## src/rtl/pipe_ctrl_if.sv

```systemverilog
// Bundle of pipeline-stage status inputs and pipeline-register control outputs
// shared between the stage logic (master) and the hazard controller (slave).
interface pipe_ctrl_if;
  logic [3:0]  D_icode_i;
  logic [3:0]  d_srcA_i;
  logic [3:0]  d_srcB_i;
  logic [3:0]  E_icode_i;
  logic [3:0]  E_dstM_i;
  logic [3:0]  M_icode_i;
  logic        e_Cnd_i;
  logic [2:0]  m_stat_i;
  logic [2:0]  W_stat_i;
  logic        F_stall_o;
  logic        D_stall_o;
  logic        D_bubble_o;
  logic        E_bubble_o;
  logic        M_bubble_o;
  logic        W_stall_o;
  logic [1:0]  state_o;
  logic [31:0] cycle_cnt_o;
  logic [31:0] stall_cnt_o;

  modport master (
    output D_icode_i, d_srcA_i, d_srcB_i, E_icode_i, E_dstM_i, M_icode_i,
           e_Cnd_i, m_stat_i, W_stat_i,
    input  F_stall_o, D_stall_o, D_bubble_o, E_bubble_o, M_bubble_o, W_stall_o,
           state_o, cycle_cnt_o, stall_cnt_o
  );

  modport slave (
    input  D_icode_i, d_srcA_i, d_srcB_i, E_icode_i, E_dstM_i, M_icode_i,
           e_Cnd_i, m_stat_i, W_stat_i,
    output F_stall_o, D_stall_o, D_bubble_o, E_bubble_o, M_bubble_o, W_stall_o,
           state_o, cycle_cnt_o, stall_cnt_o
  );
endinterface

```

## src/rtl/pipe_ctrl.sv

```systemverilog
// Y86-style pipeline hazard controller: combinational stall/bubble generation,
// a RUN/RET/HALT sequencer and saturating run/fetch-stall cycle counters.
module pipe_ctrl (
  input  logic       clk_i,
  input  logic       rst_i,
  pipe_ctrl_if.slave bus
);

  localparam logic [3:0] IMRMOVQ = 4'h5;
  localparam logic [3:0] IJXX    = 4'h7;
  localparam logic [3:0] IRET    = 4'h9;
  localparam logic [3:0] IPOPQ   = 4'hB;
  localparam logic [3:0] RNONE   = 4'hF;
  localparam logic [2:0] SAOK    = 3'd1;

  typedef enum logic [1:0] {
    ST_RUN  = 2'd0,
    ST_RET  = 2'd1,
    ST_HALT = 2'd2,
    ST_RSVD = 2'd3
  } state_e;

  state_e      state_r;
  state_e      state_nxt_s;
  logic [1:0]  ret_cnt_r;
  logic [1:0]  ret_cnt_nxt_s;
  logic [31:0] cycle_cnt_r;
  logic [31:0] stall_cnt_r;

  logic load_use_s, mispredict_s, exc_m_s, exc_w_s, ret_d_s;
  logic active_s;
  logic f_stall_s, d_stall_s, d_bubble_s, e_bubble_s, m_bubble_s, w_stall_s;
  logic m_icode_unused_s;

  function automatic logic [31:0] sat_inc(input logic [31:0] v);
    return (v == 32'hFFFF_FFFF) ? v : (v + 32'd1);
  endfunction

  assign m_icode_unused_s = ^bus.M_icode_i;

  // Hazard and exception detection from the current stage contents
  always_comb begin
    load_use_s   = ((bus.E_icode_i == IMRMOVQ) || (bus.E_icode_i == IPOPQ)) &&
                   (bus.E_dstM_i != RNONE) &&
                   ((bus.E_dstM_i == bus.d_srcA_i) || (bus.E_dstM_i == bus.d_srcB_i));
    mispredict_s = (bus.E_icode_i == IJXX) && !bus.e_Cnd_i;
    exc_m_s      = (bus.m_stat_i != SAOK);
    exc_w_s      = (bus.W_stat_i != SAOK);
    ret_d_s      = (bus.D_icode_i == IRET) && (state_r == ST_RUN) &&
                   !load_use_s && !mispredict_s;
  end

  // Pipeline-register controls; the reserved encoding is treated as HALT
  always_comb begin
    f_stall_s  = 1'b0;
    d_stall_s  = 1'b0;
    d_bubble_s = 1'b0;
    e_bubble_s = 1'b0;
    m_bubble_s = 1'b0;
    w_stall_s  = 1'b0;
    active_s   = 1'b0;
    case (state_r)
      ST_RUN, ST_RET: begin
        active_s   = 1'b1;
        f_stall_s  = load_use_s | ret_d_s | (state_r == ST_RET);
        d_stall_s  = load_use_s;
        d_bubble_s = !load_use_s & (mispredict_s | ret_d_s | (state_r == ST_RET));
        e_bubble_s = load_use_s | mispredict_s;
        m_bubble_s = exc_m_s | exc_w_s;
        w_stall_s  = exc_w_s;
      end
      default: begin
        f_stall_s  = 1'b1;
        d_stall_s  = 1'b1;
        e_bubble_s = 1'b1;
        m_bubble_s = 1'b1;
        w_stall_s  = 1'b1;
      end
    endcase
  end

  // Next-state logic; a write-back exception overrides any ret in progress
  always_comb begin
    state_nxt_s   = state_r;
    ret_cnt_nxt_s = 2'd0;
    case (state_r)
      ST_RUN: begin
        if (exc_w_s) begin
          state_nxt_s = ST_HALT;
        end else if (ret_d_s) begin
          state_nxt_s   = ST_RET;
          ret_cnt_nxt_s = 2'd2;
        end else begin
          state_nxt_s = ST_RUN;
        end
      end
      ST_RET: begin
        if (exc_w_s) begin
          state_nxt_s = ST_HALT;
        end else if (ret_cnt_r == 2'd1) begin
          state_nxt_s = ST_RUN;
        end else begin
          state_nxt_s   = ST_RET;
          ret_cnt_nxt_s = ret_cnt_r - 2'd1;
        end
      end
      default: begin
        state_nxt_s = ST_HALT;
      end
    endcase
  end

  // State, ret counter and saturating performance counters
  always_ff @(posedge clk_i or posedge rst_i) begin
    if (rst_i) begin
      state_r     <= ST_RUN;
      ret_cnt_r   <= 2'd0;
      cycle_cnt_r <= 32'd0;
      stall_cnt_r <= 32'd0;
    end else begin
      state_r   <= state_nxt_s;
      ret_cnt_r <= ret_cnt_nxt_s;
      if (active_s) begin
        cycle_cnt_r <= sat_inc(cycle_cnt_r);
        if (f_stall_s) begin
          stall_cnt_r <= sat_inc(stall_cnt_r);
        end
      end
    end
  end

  assign bus.F_stall_o   = f_stall_s;
  assign bus.D_stall_o   = d_stall_s;
  assign bus.D_bubble_o  = d_bubble_s;
  assign bus.E_bubble_o  = e_bubble_s;
  assign bus.M_bubble_o  = m_bubble_s;
  assign bus.W_stall_o   = w_stall_s;
  assign bus.state_o     = state_r;
  assign bus.cycle_cnt_o = cycle_cnt_r;
  assign bus.stall_cnt_o = stall_cnt_r;

endmodule
```

## src/flat_wrapper.sv

```systemverilog
// flat-port wrapper written by rule: the top's interface ports become plain ports
module pipe_ctrl_flat 
  (clk_i, rst_i, bus_D_icode_i, bus_d_srcA_i, bus_d_srcB_i, bus_E_icode_i, bus_E_dstM_i, bus_M_icode_i, bus_e_Cnd_i, bus_m_stat_i, bus_W_stat_i, bus_F_stall_o, bus_D_stall_o, bus_D_bubble_o, bus_E_bubble_o, bus_M_bubble_o, bus_W_stall_o, bus_state_o, bus_cycle_cnt_o, bus_stall_cnt_o);
  pipe_ctrl_if bus_i ();
  input  logic clk_i;
  input  logic rst_i;
  input wire logic [$bits(bus_i.D_icode_i)-1:0] bus_D_icode_i;
  input wire logic [$bits(bus_i.d_srcA_i)-1:0] bus_d_srcA_i;
  input wire logic [$bits(bus_i.d_srcB_i)-1:0] bus_d_srcB_i;
  input wire logic [$bits(bus_i.E_icode_i)-1:0] bus_E_icode_i;
  input wire logic [$bits(bus_i.E_dstM_i)-1:0] bus_E_dstM_i;
  input wire logic [$bits(bus_i.M_icode_i)-1:0] bus_M_icode_i;
  input wire logic [$bits(bus_i.e_Cnd_i)-1:0] bus_e_Cnd_i;
  input wire logic [$bits(bus_i.m_stat_i)-1:0] bus_m_stat_i;
  input wire logic [$bits(bus_i.W_stat_i)-1:0] bus_W_stat_i;
  output wire logic [$bits(bus_i.F_stall_o)-1:0] bus_F_stall_o;
  output wire logic [$bits(bus_i.D_stall_o)-1:0] bus_D_stall_o;
  output wire logic [$bits(bus_i.D_bubble_o)-1:0] bus_D_bubble_o;
  output wire logic [$bits(bus_i.E_bubble_o)-1:0] bus_E_bubble_o;
  output wire logic [$bits(bus_i.M_bubble_o)-1:0] bus_M_bubble_o;
  output wire logic [$bits(bus_i.W_stall_o)-1:0] bus_W_stall_o;
  output wire logic [$bits(bus_i.state_o)-1:0] bus_state_o;
  output wire logic [$bits(bus_i.cycle_cnt_o)-1:0] bus_cycle_cnt_o;
  output wire logic [$bits(bus_i.stall_cnt_o)-1:0] bus_stall_cnt_o;
  assign bus_i.D_icode_i = bus_D_icode_i;
  assign bus_i.d_srcA_i = bus_d_srcA_i;
  assign bus_i.d_srcB_i = bus_d_srcB_i;
  assign bus_i.E_icode_i = bus_E_icode_i;
  assign bus_i.E_dstM_i = bus_E_dstM_i;
  assign bus_i.M_icode_i = bus_M_icode_i;
  assign bus_i.e_Cnd_i = bus_e_Cnd_i;
  assign bus_i.m_stat_i = bus_m_stat_i;
  assign bus_i.W_stat_i = bus_W_stat_i;
  assign bus_F_stall_o = bus_i.F_stall_o;
  assign bus_D_stall_o = bus_i.D_stall_o;
  assign bus_D_bubble_o = bus_i.D_bubble_o;
  assign bus_E_bubble_o = bus_i.E_bubble_o;
  assign bus_M_bubble_o = bus_i.M_bubble_o;
  assign bus_W_stall_o = bus_i.W_stall_o;
  assign bus_state_o = bus_i.state_o;
  assign bus_cycle_cnt_o = bus_i.cycle_cnt_o;
  assign bus_stall_cnt_o = bus_i.stall_cnt_o;
  pipe_ctrl u_core (.clk_i(clk_i), .rst_i(rst_i), .bus(bus_i));
endmodule
```

## config.mk

```make
export PLATFORM = ihp-sg13g2
export DESIGN_NAME = pipe_ctrl_flat
export DESIGN_NICKNAME = d
export VERILOG_FILES = /design/src/rtl/pipe_ctrl_if.sv /design/src/rtl/pipe_ctrl.sv /design/src/flat_wrapper.sv
export SDC_FILE = /design/constraint.sdc
export NUM_CORES = 1
export LEC_CHECK = 0
export BUFFER_PORTS_ARGS = -buffer_cell sg13g2_buf_1
export CAP_MARGIN = 15
export CORE_MARGIN = 25
export CORE_UTILIZATION = 35
export DETAILED_ROUTE_END_ITERATION = 10
export PLACE_DENSITY_LB_ADDON = 0.1
export SYNTH_ARGS = -nofsm -noshare
export SYNTH_HDL_FRONTEND = slang
export SYNTH_SLANG_ARGS = --single-unit
```

## constraint.sdc

```tcl
create_clock -name clk_i -period 2.6 [get_ports clk_i]
set_clock_uncertainty 0.15 [all_clocks]
set_input_delay 0.39 -clock clk_i [delete_from_list [all_inputs] [get_ports clk_i]]
set_output_delay 0.39 -clock clk_i [all_outputs]
set_load 0.05 [all_outputs]
```

# ---- Word level (Yosys, flattened, before mapping)
# Index checks and enable logic that the tools add are counted.
dict set report totals {
  regBits 68
  in_bits 33
  out_inout_bits 72
  wordCells 61
}
dict set report classes {
  addsub 3
  eq_ne 13
  n_mux 17
  n_bitwise 9
  reduce_logical 15
}
# operator n
set ops {}
lappend ops {{$add A32 B1 Y32 const B} 2}
lappend ops {{$eq A32 B32 Y1 const B} 2}
lappend ops {{$mux W2} 6}
lappend ops {{$mux W1} 9}
lappend ops {{$eq A4 B3 Y1 const B} 2}
lappend ops {{$eq A4 B4 Y1} 2}
lappend ops {{$eq A4 B4 Y1 const B} 2}
lappend ops {{$pmux W2 S2} 2}
lappend ops {{$logic_and A1 B1 Y1} 6}
lappend ops {{$ne A3 B1 Y1 const B} 2}
lappend ops {{$or A1 B1 Y1} 6}
lappend ops {{$eq A2 B1 Y1 const B} 2}
lappend ops {{$ne A4 B4 Y1 const B} 1}
lappend ops {{$logic_not A1 Y1} 3}
lappend ops {{$reduce_and A3 Y1} 1}
lappend ops {{$logic_not A2 Y1} 1}
lappend ops {{$logic_or A1 B1 Y1} 2}
lappend ops {{$not A1 Y1} 2}
lappend ops {{$reduce_and A2 Y1} 1}
lappend ops {{$reduce_or A2 Y1} 1}
lappend ops {{$sub A2 B1 Y2 const B} 1}
lappend ops {{$and A1 B1 Y1} 1}

# ---- Logic depth before layout (Yosys ltp)
# Gate-level depths: netlist of run 1.
dict set report depth {
  ltp_word 11
  ltp_mapped 8
  depth_no_buf 6
}

# ---- Worst setup path after synthesis of run 1
# Ideal clock, no wire load.
dict set report synth_path {
  path_kind {in2out}
  from {input bus_d_srcB_i[2]}
  to {output bus_D_bubble_o}
  arrival_ns 1.321
  t_required_ns 2.060
  slack_ns 0.739
  cell_stages 6
  path_buffers 0
  cell_sequence {xnor2_1 > nand4_1 > a221oi_1 > nor2_1 > inv_1 > nor2_1}
}
dict set report synth_between {
  elab_chain_cells 10
}
# element line_no
set synth_lines {}
lappend synth_lines {{start: declaration} flat_wrapper.sv:9} ;# input wire logic [$bits(bus_i.d_srcB_i)-1:0] bus_d_srcB_i;
lappend synth_lines {{$eq A4 B4 Y1 *} pipe_ctrl.sv:45} ;# ((bus.E_dstM_i == bus.d_srcA_i) || (bus.E_dstM_i == bus.d_srcB_i));
lappend synth_lines {{$logic_or A1 B1 Y1 *} pipe_ctrl.sv:45}
lappend synth_lines {{$logic_and A1 B1 Y1 *} pipe_ctrl.sv:44} ;# (bus.E_dstM_i != RNONE) &&
lappend synth_lines {{$logic_not A1 Y1 *} {pipe_ctrl.sv:50, pipe_ctrl.sv:67}}
lappend synth_lines {{$logic_and A1 B1 Y1} pipe_ctrl.sv:49} ;# ret_d_s = (bus.D_icode_i == IRET) && (state_r == ST_RUN) &&
lappend synth_lines {{$logic_and A1 B1 Y1} pipe_ctrl.sv:50} ;# !load_use_s && !mispredict_s;
lappend synth_lines {{$or A1 B1 Y1 (2 in series)} pipe_ctrl.sv:67} ;# d_bubble_s = !load_use_s & (mispredict_s | ret_d_s | (state_r == ST_RET));
lappend synth_lines {{$and A1 B1 Y1 *} pipe_ctrl.sv:67}
lappend synth_lines {{$mux W1 *} pipe_ctrl.sv:62} ;# case (state_r)
lappend synth_lines {{end: declaration} flat_wrapper.sv:18} ;# output wire logic [$bits(bus_i.D_bubble_o)-1:0] bus_D_bubble_o;
# Every way passes the cells marked *; elsewhere a longest branch is shown, timed or not.

# ---- Worst setup path after layout of run 1
dict set report layout_path {
  from {input bus_E_dstM_i[2]}
  to {output bus_D_bubble_o}
}
dict set report layout_between {
  elab_chain_cells 10
}
# element line_no
set layout_lines {}
lappend layout_lines {{start: declaration} flat_wrapper.sv:11} ;# input wire logic [$bits(bus_i.E_dstM_i)-1:0] bus_E_dstM_i;
lappend layout_lines {{$ne A4 B4 Y1 or $eq A4 B4 Y1 (tied branches)} {pipe_ctrl.sv:44, pipe_ctrl.sv:45}}
lappend layout_lines {{$logic_and A1 B1 Y1 or $logic_or A1 B1 Y1 (tied branches)} {pipe_ctrl.sv:43, pipe_ctrl.sv:45}}
lappend layout_lines {{$logic_and A1 B1 Y1 *} pipe_ctrl.sv:44}
lappend layout_lines {{$logic_not A1 Y1 *} {pipe_ctrl.sv:50, pipe_ctrl.sv:67}}
lappend layout_lines {{$logic_and A1 B1 Y1} pipe_ctrl.sv:49}
lappend layout_lines {{$logic_and A1 B1 Y1} pipe_ctrl.sv:50}
lappend layout_lines {{$or A1 B1 Y1 (2 in series)} pipe_ctrl.sv:67}
lappend layout_lines {{$and A1 B1 Y1 *} pipe_ctrl.sv:67}
lappend layout_lines {{$mux W1 *} pipe_ctrl.sv:62}
# Marked as above.

==> results of run 1 <==
metal layers:
| metal | share of wire [%] | global-route usage [%] | up-vias | wire length, um |
|---|---|---|---|---|
| Metal5 | 0 | 0 | - | 0 |
| Metal4 | 0.27 | 0 | 0 | 34 |
| Metal3 | 50 | 9.37 | 10 | 6330 |
| Metal2 | 50 | 12.1 | 1177 | 6250 |
| Metal1 | - | - | 1496 | - |
synthesized netlist by cell type (8+ instances only):
cell,count,area share (%)
sg13g2_dfrbpq_1,68,54
sg13g2_inv_1,16,1.4
sg13g2_nand2_1,28,3.3
sg13g2_xor2_1,29,6.8
sg13g2_nand2b_1,8,1.2
sg13g2_a21oi_1,15,2.2
sg13g2_nor4_1,12,2.1
sg13g2_nor3_1,14,2.1
sg13g2_xnor2_1,29,6.8
sg13g2_nand3_1,17,2.5
sg13g2_nor2_1,20,2.3
sg13g2_nand4_1,22,3.9
cell usage in the layout (no fill, tap or decap):
cell type	Yosys	layout
sg13g2_or2_1	3	3
sg13g2_xor2_1	29	29
sg13g2_nand3b_1	3	3
sg13g2_buf_4	3	1
sg13g2_nor3_1	14	14
sg13g2_nor4_1	12	12
sg13g2_and4_2	1	1
sg13g2_and2_1	6	6
sg13g2_or3_2	1	1
sg13g2_a221oi_1	1	1
sg13g2_or4_1	2	2
sg13g2_nand2b_1	8	8
sg13g2_a21oi_1	15	15
sg13g2_o21ai_1	2	2
sg13g2_or3_1	2	2
sg13g2_nor2_2	4	4
sg13g2_dfrbpq_1	68	68
sg13g2_inv_1	16	28
sg13g2_nor3_2	3	3
sg13g2_xnor2_1	29	29
sg13g2_nand2_1	28	28
sg13g2_nand4_1	22	22
sg13g2_and3_1	6	6
sg13g2_nor2b_1	4	4
sg13g2_buf_8	0	16
sg13g2_buf_1	1	121
sg13g2_a21o_1	2	2
sg13g2_nor2_1	20	20
sg13g2_mux2_1	2	2
sg13g2_nand3_1	17	17
sg13g2_and4_1	6	6
sg13g2_nor4_2	2	2
critical path, stage by stage:
cell	delay [ps]
sg13g2_buf_1	90
sg13g2_xnor2_1	110
sg13g2_nand4_1	140
sg13g2_a221oi_1	220
sg13g2_nor2_1	130
sg13g2_inv_1	70
sg13g2_nor2_1	40
sg13g2_buf_1	180
flip-flops by register name, summed over array words and instances, names as in the netlist:
signal	cells
u_core.ret_cnt_r	2
u_core.bus.state_o	2
u_core.bus.cycle_cnt_o	32
u_core.bus.stall_cnt_o	32
cells by family (layout without fill, tap and decap cells):
kind of cell / Yosys count / in the layout / share of synthesized area, %
AND/OR/NAND/NOR: 164 / 164 / 26.1
flip-flops: 68 / 68 / 53.9
XOR/XNOR: 58 / 58 / 13.6
buffers and inverters: 23 / 166 / 2.67
AO/OA/AOI/OAI: 20 / 20 / 3.14
multiplexers: 2 / 2 / 0.587
final timing paths:
path                                                        start                                endpoint  slack, ps  cells after the start
max                                               bus_E_dstM_i[2]                          bus_D_bubble_o        700                      8
min                                               bus_W_stat_i[0]           u_core.ret_cnt_r[1]$_DFF_PP0_         90                      3
min reg2reg                         u_core.ret_cnt_r[0]$_DFF_PP0_           u_core.ret_cnt_r[0]$_DFF_PP0_        130                      1
min in group asynchronous                                   rst_i   u_core.bus.cycle_cnt_o[2]$_DFFE_PP0P_        340                      3
max reg2reg                u_core.bus.stall_cnt_o[24]$_DFFE_PP0P_  u_core.bus.stall_cnt_o[10]$_DFFE_PP0P_        830                      8
max in group asynchronous                                   rst_i  u_core.bus.stall_cnt_o[12]$_DFFE_PP0P_       1640                      4
area by class of cell:
cell class / instances / area (um2) / area share, %
Clock inverter: 12 / 65.3 / 0.878
Multi-Input combinational cell: 244 / 2690 / 36.1
Sequential cell: 68 / 3330 / 44.8
Timing Repair Buffer: 121 / 878 / 11.8
Clock buffer: 17 / 392 / 5.27
Inverter: 16 / 87.1 / 1.17
power by group through the flow:
stage	registers [W]	clock network (W)	logic, W
floorplan	0.00141	0	0.0000193
global placement	0.00141	0	0.0000393
detailed placement	0.00141	0	0.0000401
CTS	0.00140	0.000805	0.0000403
global route	0.00140	0.000858	0.0000446
finish	0.00140	0.000783	0.0000391
stage by stage:
| stage | util (%) | instance area [um2] | hold WS, ps | total power [W] | worst slack (ps) |
|---|---|---|---|---|---|
| 2_1_floorplan | - | 6180 | 96.6 | 0.00143 | 664 |
| 3_3_place_gp | 41.2 | 6980 | 120 | 0.00145 | 538 |
| 3_5_place_dp | 41.2 | 6980 | 125 | 0.00145 | 513 |
| 4_1_cts | 43.9 | 7440 | 68.4 | 0.00224 | 694 |
| 5_1_grt | 43.9 | 7440 | 66.8 | 0.00230 | 583 |
| 6_report | 43.9 | 7440 | 90.3 | 0.00222 | 700 |
==> reports/results.env, run 1 <==
STATUS='finished, violations left'
VIOLATIONS='max-fanout violations'
ROOT_BUFFER='sg13g2_buf_4'
P_INT_W=0.00189
SEQUENTIAL_GROUP_SHARE_OF_TOTAL_POWER_PCT=63.0
ANTENNA_VIOLATIONS_BEFORE_REPAIR=0
MAPPEDNETLISTAREA_UM2=6180
GRT_PASS1_WL_MM=19.7
NUMBER_OF_SLEW_LIMIT_VIOLATIONS_IN_THE_FINAL_REPORT=0
TAPCELL.INSERTED=0
INSTANCES_NO_FILL=478
FINALWEIGHTEDCONGESTION=0.586
WORSTMARGINPINSLEW_PS=407
INITIAL_CELL_DENSITY_OF_THE_CORE_PCT=36.4
SYN2LAYOUT_AREA_GROWTH_PCT=20.3
YOSYSWARNINGCOUNT=1
LAYOUT_WORST_PATH_CYCLE_SHARE_PCT=73.1
HOLD_PATH_CLASS='in -> reg'
TRITONCTS='done'
SYNTH_SEQUENTIAL_AREA_RATIO_PCT=53.9
TIMING.SETUP.CRITICAL_PATH_CLASS='in -> out'
POWER_SWITCHING_W=0.000329
POST-DP-HPWL_MM=10.1
FINALSETUPVIOLCOUNT=0
CORE.ROWCOUNT=34
VIA_COUNT=2683
VDD_DROP_MAX_V=0.00359
SYNTH_NETS=368
LEAKAGEPOWER_nW=623
CORE_AREA_UM2=17000
FINAL_NET_COUNT=501
FIRST_GLOBAL_VIAS=2904
SYNTH_FLOP_CELL='sg13g2_dfrbpq_1'
PLACEDCELLCOUNT=449
ROUTE.DETAILED.DRC=0
RSZ0062_AT_GRT='false'
COMBPWRFRAC_PCT=1.8
WORSTSETUPENDPOINTTYPE='output pin'
SYN_INST=335
WORST_SETUP_PATH_START_KIND='primary input'
ANT_DIODES=0
SYNTH.AVG_CELL_AREA_UM2=18.5
TRITONCTS.NUM_BUFFERS=17
SYNTH.FF_LATCH_COUNT=68
GRT_UTIL_ALL_LAYERS_PCT=5.29
CTS_SETUP_BUFFERS=0
TOTALNEGATIVESETUPSLACK_PS=0
DIE-HEIGHT_UM=183
DRT-WIRELENGTH-PER-CELL_UM=26.4
H-TREE-DEPTH=4
ARRIVAL_PS=1360
DRIVE_ABOVE_1_SHARE_PCT=5.86
SHARE_CLK_OF_TOTAL_POWER_PCT=35.3
IO_PINS=105
CTS.HOLD.BUFFERS_ADDED=0
SYNTH.DISTINCT_CELLS=32
NUMCLOCKSINKS=68
CELLPOWERDENSITY_nW_PER_UM2=298
PORT_BUFFERS=100
RESIZE_COUNT_POST_CTS=0
VIAS_PER_CELL=5.61
PIN_COUNT_OF_THE_BIGGEST_NET_ENTERING_GLOBAL_ROUTING=17
POWER_SWITCHING_SHARE_PCT=14.8
DIE_AREA_UM2=33500
CLK_PATH_BUF_DEPTH=2
TIMING.SLEW.HEADROOM_PCT=83.8
DATA_REQUIRED_CRITICAL_PATH_PS=2060
ANT_NETS=0
MAX_CAP_VIOL_COUNT=0
MAX_CLOCK_FREQ_GHz=0.526
FLOORPLAN.DIE.WIDTH_UM=183
LAYOUT_MIN_CYCLE_TIME_PS=1900
FANOUT_VIOLATIONS=1
FIRST_ITER_VIOLATIONS=151
FILL_CELLS=1045
CLK_PIN_SLEW_PS=30
GLOBAL_ROUTE.OVERFLOW_TOTAL=0
FINAL_WL_MM=12.6
DRT-PASS1-ITER-COUNT=4
PATH_MAX_FANOUT=4
HOLD_VIOLATIONS=0
CLOCK_LATENCY_PS=330
No activity file was read; power rests on OpenSTA's default activity.
==> run 2: changes to the inputs <==
==> constraint.sdc (replaced) <==
create_clock -name clk_i -period 1.5 [get_ports clk_i]
set_clock_uncertainty 0.15 [all_clocks]
set_input_delay 0.225 -clock clk_i [delete_from_list [all_inputs] [get_ports clk_i]]
set_output_delay 0.225 -clock clk_i [all_outputs]
set_load 0.05 [all_outputs]
==> reports/results.env, run 2 (same netlist as run 1, synthesis figures left out) <==
TRITONCTS.NUM_BUFFERS=17  # unchanged
DATA_REQUIRED_CRITICAL_PATH_PS=1550  # -510 ps
FINAL_NET_COUNT=579  # +16%
VIOLATIONS='max-fanout violations'
LAYOUT_WORST_PATH_CYCLE_SHARE_PCT=96.7
SEQUENTIAL_CELL_AREA_UM2=3390  # +1.8%
RSZ0062_AT_GRT='true'
INSTANCES_NO_FILL=559  # +17%
MOST_FREQUENT_CELL_ON_THE_CRITICAL_PATH='sg13g2_buf_2'
FANOUT_VIOLATIONS=1  # unchanged
POST-DP-HPWL_MM=10.8  # +6.5%
PORT_BUFFERS=100  # unchanged
DRT-PASS1-ITER-COUNT=4  # unchanged
REGTOREGENDPOINT='u_core.bus.stall_cnt_o[21]$_DFFE_PP0P_'
VIAS_PER_CELL=5.30  # -5.5%
GRT_UTIL_ALL_LAYERS_PCT=5.54  # +0.25 points
HOLD_VIOLATIONS=0  # unchanged
ROUTE.DETAILED.DRC=0  # unchanged
CLK_PIN_SLEW_PS=30  # about the same
SYN2LAYOUT_AREA_GROWTH_PCT=39.7
GLOBAL_ROUTE.OVERFLOW_TOTAL=0  # unchanged
TAPCELL.INSERTED=0  # unchanged
FLOORPLAN.DIE.WIDTH_UM=183  # unchanged
SHARE_CLK_OF_TOTAL_POWER_PCT=35.3  # about the same
CLOCK_LATENCY_PS=330  # about the same
SLOWEST_STAGE_CELL_CRIT_PATH='sg13g2_dfrbpq_2'
DIE_AREA_UM2=33500  # unchanged
ROOT_BUFFER='sg13g2_buf_4'
FINAL_WL_MM=13.5  # +7.2%
FINAL_COMMON_CELL='sg13g2_buf_1'
MAX_CLOCK_FREQ_GHz=0.689
NUMBER_OF_SLEW_LIMIT_VIOLATIONS_IN_THE_FINAL_REPORT=0  # unchanged
PLACEDCELLCOUNT=510  # +14%
LEAKAGEPOWER_nW=563  # -9.7%
VDD_DROP_MAX_V=0.0322  # +800%
IO_PINS=105  # unchanged
CLK_PATH_BUF_DEPTH=2  # unchanged
REG2REGPATHDEPTH=8  # unchanged
WORSTSETUPENDPOINTTYPE='flip-flop'
CRIT_PATH_CELL_TRACE='and4_1, nand4_1, buf_2, or3_2, nor2_2, buf_2, nor4_1, xor2_1'
FIRST_GLOBAL_VIAS=3261  # +12%
FILL_CELLS=1006  # -3.7%
LAYOUT_MIN_CYCLE_TIME_PS=1450
FINALSETUPVIOLCOUNT=0  # unchanged
WORSTMARGINPINSLEW_PS=243  # -164 ps
TIMING.SLEW.HEADROOM_PCT=90.3  # +6.5 points
ANT_NETS=0  # unchanged
TIMING.SETUP.CRITICAL_PATH_CLASS='reg -> reg'
STATUS='finished, violations left'
GRT_PASS1_WL_MM=21.2  # +7.3%
CELLPOWERDENSITY_nW_PER_UM2=450  # +51%
FINALWEIGHTEDCONGESTION=0.564  # -3.7%
MULTIINPUTGATEAREA_UM2=2900  # +7.8%
WORSTREG2REGSTART='u_core.bus.stall_cnt_o[6]$_DFFE_PP0P_'
CORE.ROWCOUNT=34  # unchanged
COMBPWRFRAC_PCT=2.3  # +0.5 points
H-TREE-DEPTH=4  # unchanged
DRT-WIRELENGTH-PER-CELL_UM=24.2  # -8.3%
PATH_MAX_FANOUT=5  # +1
MAX_CAP_VIOL_COUNT=0  # unchanged
ANTENNA_VIOLATIONS_BEFORE_REPAIR=0  # unchanged
TRITONCTS='done'
CORE_AREA_UM2=17000  # unchanged
ANT_DIODES=0  # unchanged
WORST_SETUP_PATH_START_KIND='flip-flop'
TOTALNEGATIVESETUPSLACK_PS=0  # unchanged
PIN_COUNT_OF_THE_BIGGEST_NET_ENTERING_GLOBAL_ROUTING=17  # unchanged
DIE-HEIGHT_UM=183  # unchanged
INITIAL_CELL_DENSITY_OF_THE_CORE_PCT=36.4  # unchanged
REG2REG_SETUP_SLACK_PS=50  # -780 ps
SEQUENTIAL_GROUP_SHARE_OF_TOTAL_POWER_PCT=62.4  # -0.6 points
ARRIVAL_PS=1510  # +150 ps
MOSTFREQUENTLAYOUTCELLS='166 x sg13g2_buf_1, 35 x sg13g2_dfrbpq_1, 33 x sg13g2_dfrbpq_2'
FIRST_ITER_VIOLATIONS=102  # -32%
POWER_SWITCHING_W=0.000568  # +73%
VIA_COUNT=2965  # +11%
CRITPATHMAXSTAGEDELAY_PS=180  # -40 ps
POWER_SWITCHING_SHARE_PCT=14.6  # -0.22 points
P_INT_W=0.00332  # +76%
HOLD_PATH_CLASS='in -> async'
NUMCLOCKSINKS=68  # unchanged
DRIVE_ABOVE_1_SHARE_PCT=22.7  # +17 points
==> run 2: cell count changes in the layout (fill, tap and decap cells not counted), moves of 13 or more <==
cell	before	now
sg13g2_buf_1	121	166
sg13g2_dfrbpq_1	68	35
sg13g2_dfrbpq_2	0	33
sg13g2_buf_2	0	15
sg13g2_buf_8	16	29
==> run 2: worst max-delay path, delay by kind of cell, from the launching register on <==
kind                      cells  cell delay [ps]
and+or+nand+nor               5              640
buffers and inverters         2              250
xor gates and xnor gates      1               90
DFF                           1              180
==> run 2: stage by stage <==
stage	instance area (um2)	util, %	worst slack [ps]	hold WS (ps)	power, W
3_3_place_gp	7820	46.1	-181	110	0.00253
6_report	8640	50.9	49.3	17.3	0.00389
4_1_cts	8410	49.6	-18.0	8.28	0.00392
5_1_grt	8640	50.9	-64.0	6.41	0.00403
2_1_floorplan	6450	-	-51.5	96.6	0.00249
3_5_place_dp	7820	46.1	-233	110	0.00253
==> run 2: final cells by class <==
class | count | area share [%]
repair buffers | 199 | 20.6
inverters | 16 | 1.09
clock buffers | 20 | 4.79
multi-input cells | 244 | 33.5
clock inverters | 12 | 0.756
flip-flops and latches | 68 | 39.3
==> run 2: routing by layer <==
metal | track usage [%] | wire (um) | up-vias
Metal1 | - | - | 1660
Metal2 | 13.2 | 7060 | 1292
Metal3 | 9.36 | 6430 | 13
Metal4 | 0 | 28 | 0
Metal5 | 0 | 0 | -
==> run 2: how the worst max path moves through the flow <==
stage                                                startpoint                                endpoint  slack [ps]  depth (start not counted)
after floorplan           u_core.bus.stall_cnt_o[0]$_DFFE_PP0P_  u_core.bus.stall_cnt_o[19]$_DFFE_PP0P_         -50                          8
after global placement                          bus_E_dstM_i[2]  u_core.bus.stall_cnt_o[30]$_DFFE_PP0P_        -180                          8
after detailed placement                        bus_E_dstM_i[1]  u_core.bus.stall_cnt_o[30]$_DFFE_PP0P_        -230                          8
after CTS                                       bus_E_dstM_i[3]  u_core.bus.stall_cnt_o[15]$_DFFE_PP0P_         -20                         12
after global routing      u_core.bus.cycle_cnt_o[2]$_DFFE_PP0P_  u_core.bus.cycle_cnt_o[20]$_DFFE_PP0P_         -60                          6
final                     u_core.bus.stall_cnt_o[6]$_DFFE_PP0P_  u_core.bus.stall_cnt_o[21]$_DFFE_PP0P_          50                          8
==> run 2: what timing repair did <==
| action | in CTS | in global routing |
|---|---|---|
| setup endpoints to repair | 24 | 55 |
| hold endpoints to repair | 2 | 0 |
| setup buffers | 5 | 11 |
| pin swaps | 17 | 52 |
| resized for setup | 9 | 25 |
| hold buffers | 2 | 0 |
==> run 2: power groups by stage <==
stage | clock network (W) | registers, W | logic [W]
final | 0.00137 | 0.00243 | 0.0000890
after floorplan | 0 | 0.00245 | 0.0000338
after global routing | 0.00150 | 0.00242 | 0.0000982
after CTS | 0.00142 | 0.00243 | 0.0000814
after detailed placement | 0 | 0.00245 | 0.0000774
after global placement | 0 | 0.00245 | 0.0000750
==> run 3: changes to the inputs <==
--- a/config.mk
+++ b/config.mk
@@ -10,7 +10,9 @@
 export CORE_MARGIN = 25
 export CORE_UTILIZATION = 35
 export DETAILED_ROUTE_END_ITERATION = 10
+export HOLD_SLACK_MARGIN = 0.02
 export PLACE_DENSITY_LB_ADDON = 0.1
+export REMOVE_ABC_BUFFERS = 1
 export SYNTH_ARGS = -nofsm -noshare
 export SYNTH_HDL_FRONTEND = slang
 export SYNTH_SLANG_ARGS = --single-unit
==> constraint.sdc (replaced) <==
create_clock -name clk_i -period 1.5 [get_ports clk_i]
set_clock_uncertainty 0.15 [all_clocks]
set_input_delay 0.225 -clock clk_i [delete_from_list [all_inputs] [get_ports clk_i]]
set_output_delay 0.225 -clock clk_i [all_outputs]
set_load 0.005 [all_outputs]
==> reports/results.env, run 3 (same netlist as run 1, synthesis figures left out) <==
STATUS='finished, violations left'
VIOLATIONS='max-fanout violations, negative setup slack'
ROUTE.DETAILED.DRC=0  # unchanged
PORT_BUFFERS=100  # unchanged
HOLD_START='bus_D_icode_i[2]'
DIE-HEIGHT_UM=183  # unchanged
DIE_AREA_UM2=33500  # unchanged
TOTALNEGATIVESETUPSLACK_PS=-60.7  # -60.7 ps
GRT.METAL3_USAGE_PCT=10.0  # +0.64 points
LAYOUT_MIN_CYCLE_TIME_PS=1520  # +68.6 ps
FLOORPLAN.DIE.WIDTH_UM=183  # unchanged
CLOCK_LATENCY_PS=330  # about the same
FANOUT_VIOLATIONS=1  # unchanged
IO_PINS=105  # unchanged
SYN2LAYOUT_AREA_GROWTH_PCT=39.9
WORSTSETUPSTARTPOINT='u_core.bus.stall_cnt_o[3]$_DFFE_PP0P_'
BUSIEST_LAYER='Metal2'
CRITICAL_PATH.TOP_DELAY_FAMILY='simple AND/OR/NAND/NOR gates'
NUMCLOCKSINKS=68  # unchanged
GRTUSAGEMETAL4_PCT=0  # unchanged
ANTENNA_VIOLATIONS_BEFORE_REPAIR=0  # unchanged
MOSTFREQUENTLAYOUTCELLS='179 x sg13g2_buf_1, 67 x sg13g2_dfrbpq_1, 29 x sg13g2_xnor2_1, 29 x sg13g2_xor2_1, 28 x sg13g2_nand2_1'
FINAL.SETUP.WORST_SLACK_PS=-19.2  # -68.6 ps
ARRIVAL_PS=1580  # +70 ps
CRIT_PATH_CELL_TRACE='and4_2, nand4_1, buf_4, buf_1, inv_2, nand4_1, buf_2, nor4_2, xor2_1'
METAL2_USAGE_PCT=13.0  # -0.23 points
VDD_DROP_MAX_V=0.00345  # -89%
MAX_CLOCK_FREQ_GHz=0.658  # -4.5%
GRT_UTIL_ALL_LAYERS_PCT=5.68  # +0.13 points
CORE.ROWCOUNT=34  # unchanged
DRIVE_ABOVE_1_SHARE_PCT=15.3  # -7.4 points
FINAL_WORST_HOLD_SLACK_PS=47.1  # +29.9 ps
GRT_PASS1_WL_MM=21.4  # +1.1%
SEQUENTIAL_CELL_AREA_UM2=3330  # -1.7%
WORSTSETUPENDPOINTTYPE='flip-flop'
FINALSETUPVIOLCOUNT=8  # +8
FINALWEIGHTEDCONGESTION=0.577  # +2.3%
SLOWEST_STAGE_CELL_CRIT_PATH='sg13g2_and4_2'
MOST_FREQUENT_CELL_ON_THE_CRITICAL_PATH='sg13g2_nand4_1'
LAYOUT_WORST_PATH_CYCLE_SHARE_PCT=101  # +4.6 points
DPL_WORST_SLACK_PS=-244  # -11.0 ps
CRITPATHMAXSTAGEDELAY_PS=200  # +20 ps
TAPCELL.INSERTED=0  # unchanged
WORST_SETUP_PATH_START_KIND='flip-flop'
TRITONCTS.NUM_BUFFERS=17  # unchanged
HOLD_VIOLATIONS=0  # unchanged
FILL_CELLS=1011  # +0.50%
FINAL_COMMON_CELL='sg13g2_buf_1'
ROOT_BUFFER='sg13g2_buf_4'
WORSTREG2REGSTART='u_core.bus.stall_cnt_o[3]$_DFFE_PP0P_'
FIRST_ITER_VIOLATIONS=71  # -30%
ANT_NETS=0  # unchanged
MULTIINPUTGATEAREA_UM2=2890  # -0.13%
DRT-PASS1-ITER-COUNT=4  # unchanged
NUMBER_OF_SLEW_LIMIT_VIOLATIONS_IN_THE_FINAL_REPORT=0  # unchanged
TIMING.SLEW.HEADROOM_PCT=90.4  # +0.10 points
FINAL_WL_MM=14.0  # +3.2%
VIA_COUNT=2988  # +0.78%
TIMING.SETUP.CRITICAL_PATH_CLASS='reg -> reg'
VIAS_PER_CELL=5.27  # -0.65%
MAX_CAP_VIOL_COUNT=0  # unchanged
CORE_AREA_UM2=17000  # unchanged
INITIAL_CELL_DENSITY_OF_THE_CORE_PCT=36.4  # unchanged
CLK_PATH_BUF_DEPTH=2  # unchanged
PATH_BUF_INV=4  # +2
PATH_MAX_FANOUT=4  # -1
WORSTMARGINPINSLEW_PS=241  # -2.60 ps
PIN_COUNT_OF_THE_BIGGEST_NET_ENTERING_GLOBAL_ROUTING=17  # unchanged
HOLD_PATH_CLASS='in -> reg'
GLOBAL_ROUTE.OVERFLOW_TOTAL=0  # unchanged
FINAL_NET_COUNT=590  # +1.9%
DRT-WIRELENGTH-PER-CELL_UM=24.6  # +1.7%
ANT_DIODES=0  # unchanged
DATA_REQUIRED_CRITICAL_PATH_PS=1560  # about the same
RSZ0062_AT_GRT='true'
H-TREE-DEPTH=4  # unchanged
LEAKAGEPOWER_nW=561  # -0.35%
POST-DP-HPWL_MM=11.0  # +1.6%
TRITONCTS='done'
CLK_PIN_SLEW_PS=30  # about the same
CELLPOWERDENSITY_nW_PER_UM2=447  # -0.66%
FIRST_GLOBAL_VIAS=3297  # +1.1%
run 3: worst paths after layout:
path / endpoint / slack, ps / cells past startpoint
max in group asynchronous: u_core.bus.stall_cnt_o[14]$_DFFE_PP0P_ / 790 / 4
worst min-delay path: u_core.ret_cnt_r[1]$_DFF_PP0_ / 50 / 5
worst max-delay path: u_core.bus.stall_cnt_o[21]$_DFFE_PP0P_ / -20 / 9
worst min register to register: u_core.bus.stall_cnt_o[10]$_DFFE_PP0P_ / 130 / 1
min in group asynchronous: u_core.bus.cycle_cnt_o[3]$_DFFE_PP0P_ / 70 / 3
worst max register to register: u_core.bus.stall_cnt_o[21]$_DFFE_PP0P_ / -20 / 9
run 3: repair_timing:
action                                  CTS  global route
endpoints found under the setup margin   22            54
setup buffers                             6            13
pin swaps                                 6            41
gates cloned                              0             0
endpoints found under the hold margin     4             0
hold buffers                              3             0
gates resized for setup                   4            54
run 3: stage by stage:
step / cells / cell area [um2] / power [W] / util, %
after floorplan: 328 / 6100 / 0.00248 / -
after global placement: 516 / 7540 / 0.00252 / 44.4
after detailed placement: 516 / 7540 / 0.00252 / 44.4
after CTS: 554 / 8100 / 0.00389 / 47.8
after global routing: 567 / 8650 / 0.00400 / 51.0
final: 567 / 8650 / 0.00387 / 51.0
run 3: layer usage:
metal	vias up	routed length [um]
Metal1	1678	-
Metal2	1302	7430
Metal3	8	6490
Metal4	0	23
Metal5	-	0
run 3: power breakdown:
group / internal (W) / switching (W)
logic: 0.0000432 / 0.0000446
registers: 0.00242 / 0
clock network: 0.000827 / 0.000532
total: 0.00329 / 0.000576
run 3: worst register-to-register path, stage by stage, from the launching register on:
cell and delay, ps:
sg13g2_dfrbpq_1 180, sg13g2_and4_2 200, sg13g2_nand4_1 150, sg13g2_buf_4 120
sg13g2_buf_1 80, sg13g2_inv_2 30, sg13g2_nand4_1 150, sg13g2_buf_2 130
sg13g2_nor4_2 110, sg13g2_xor2_1 120
run 3: final cells by class:
type | instances | share of cell area [%]
flip-flops and latches | 68 | 38.5
multi-input cells | 244 | 33.4
repair buffers | 210 | 21.7
clock buffers | 17 | 4.53
inverters | 16 | 1.07
clock inverters | 12 | 0.755
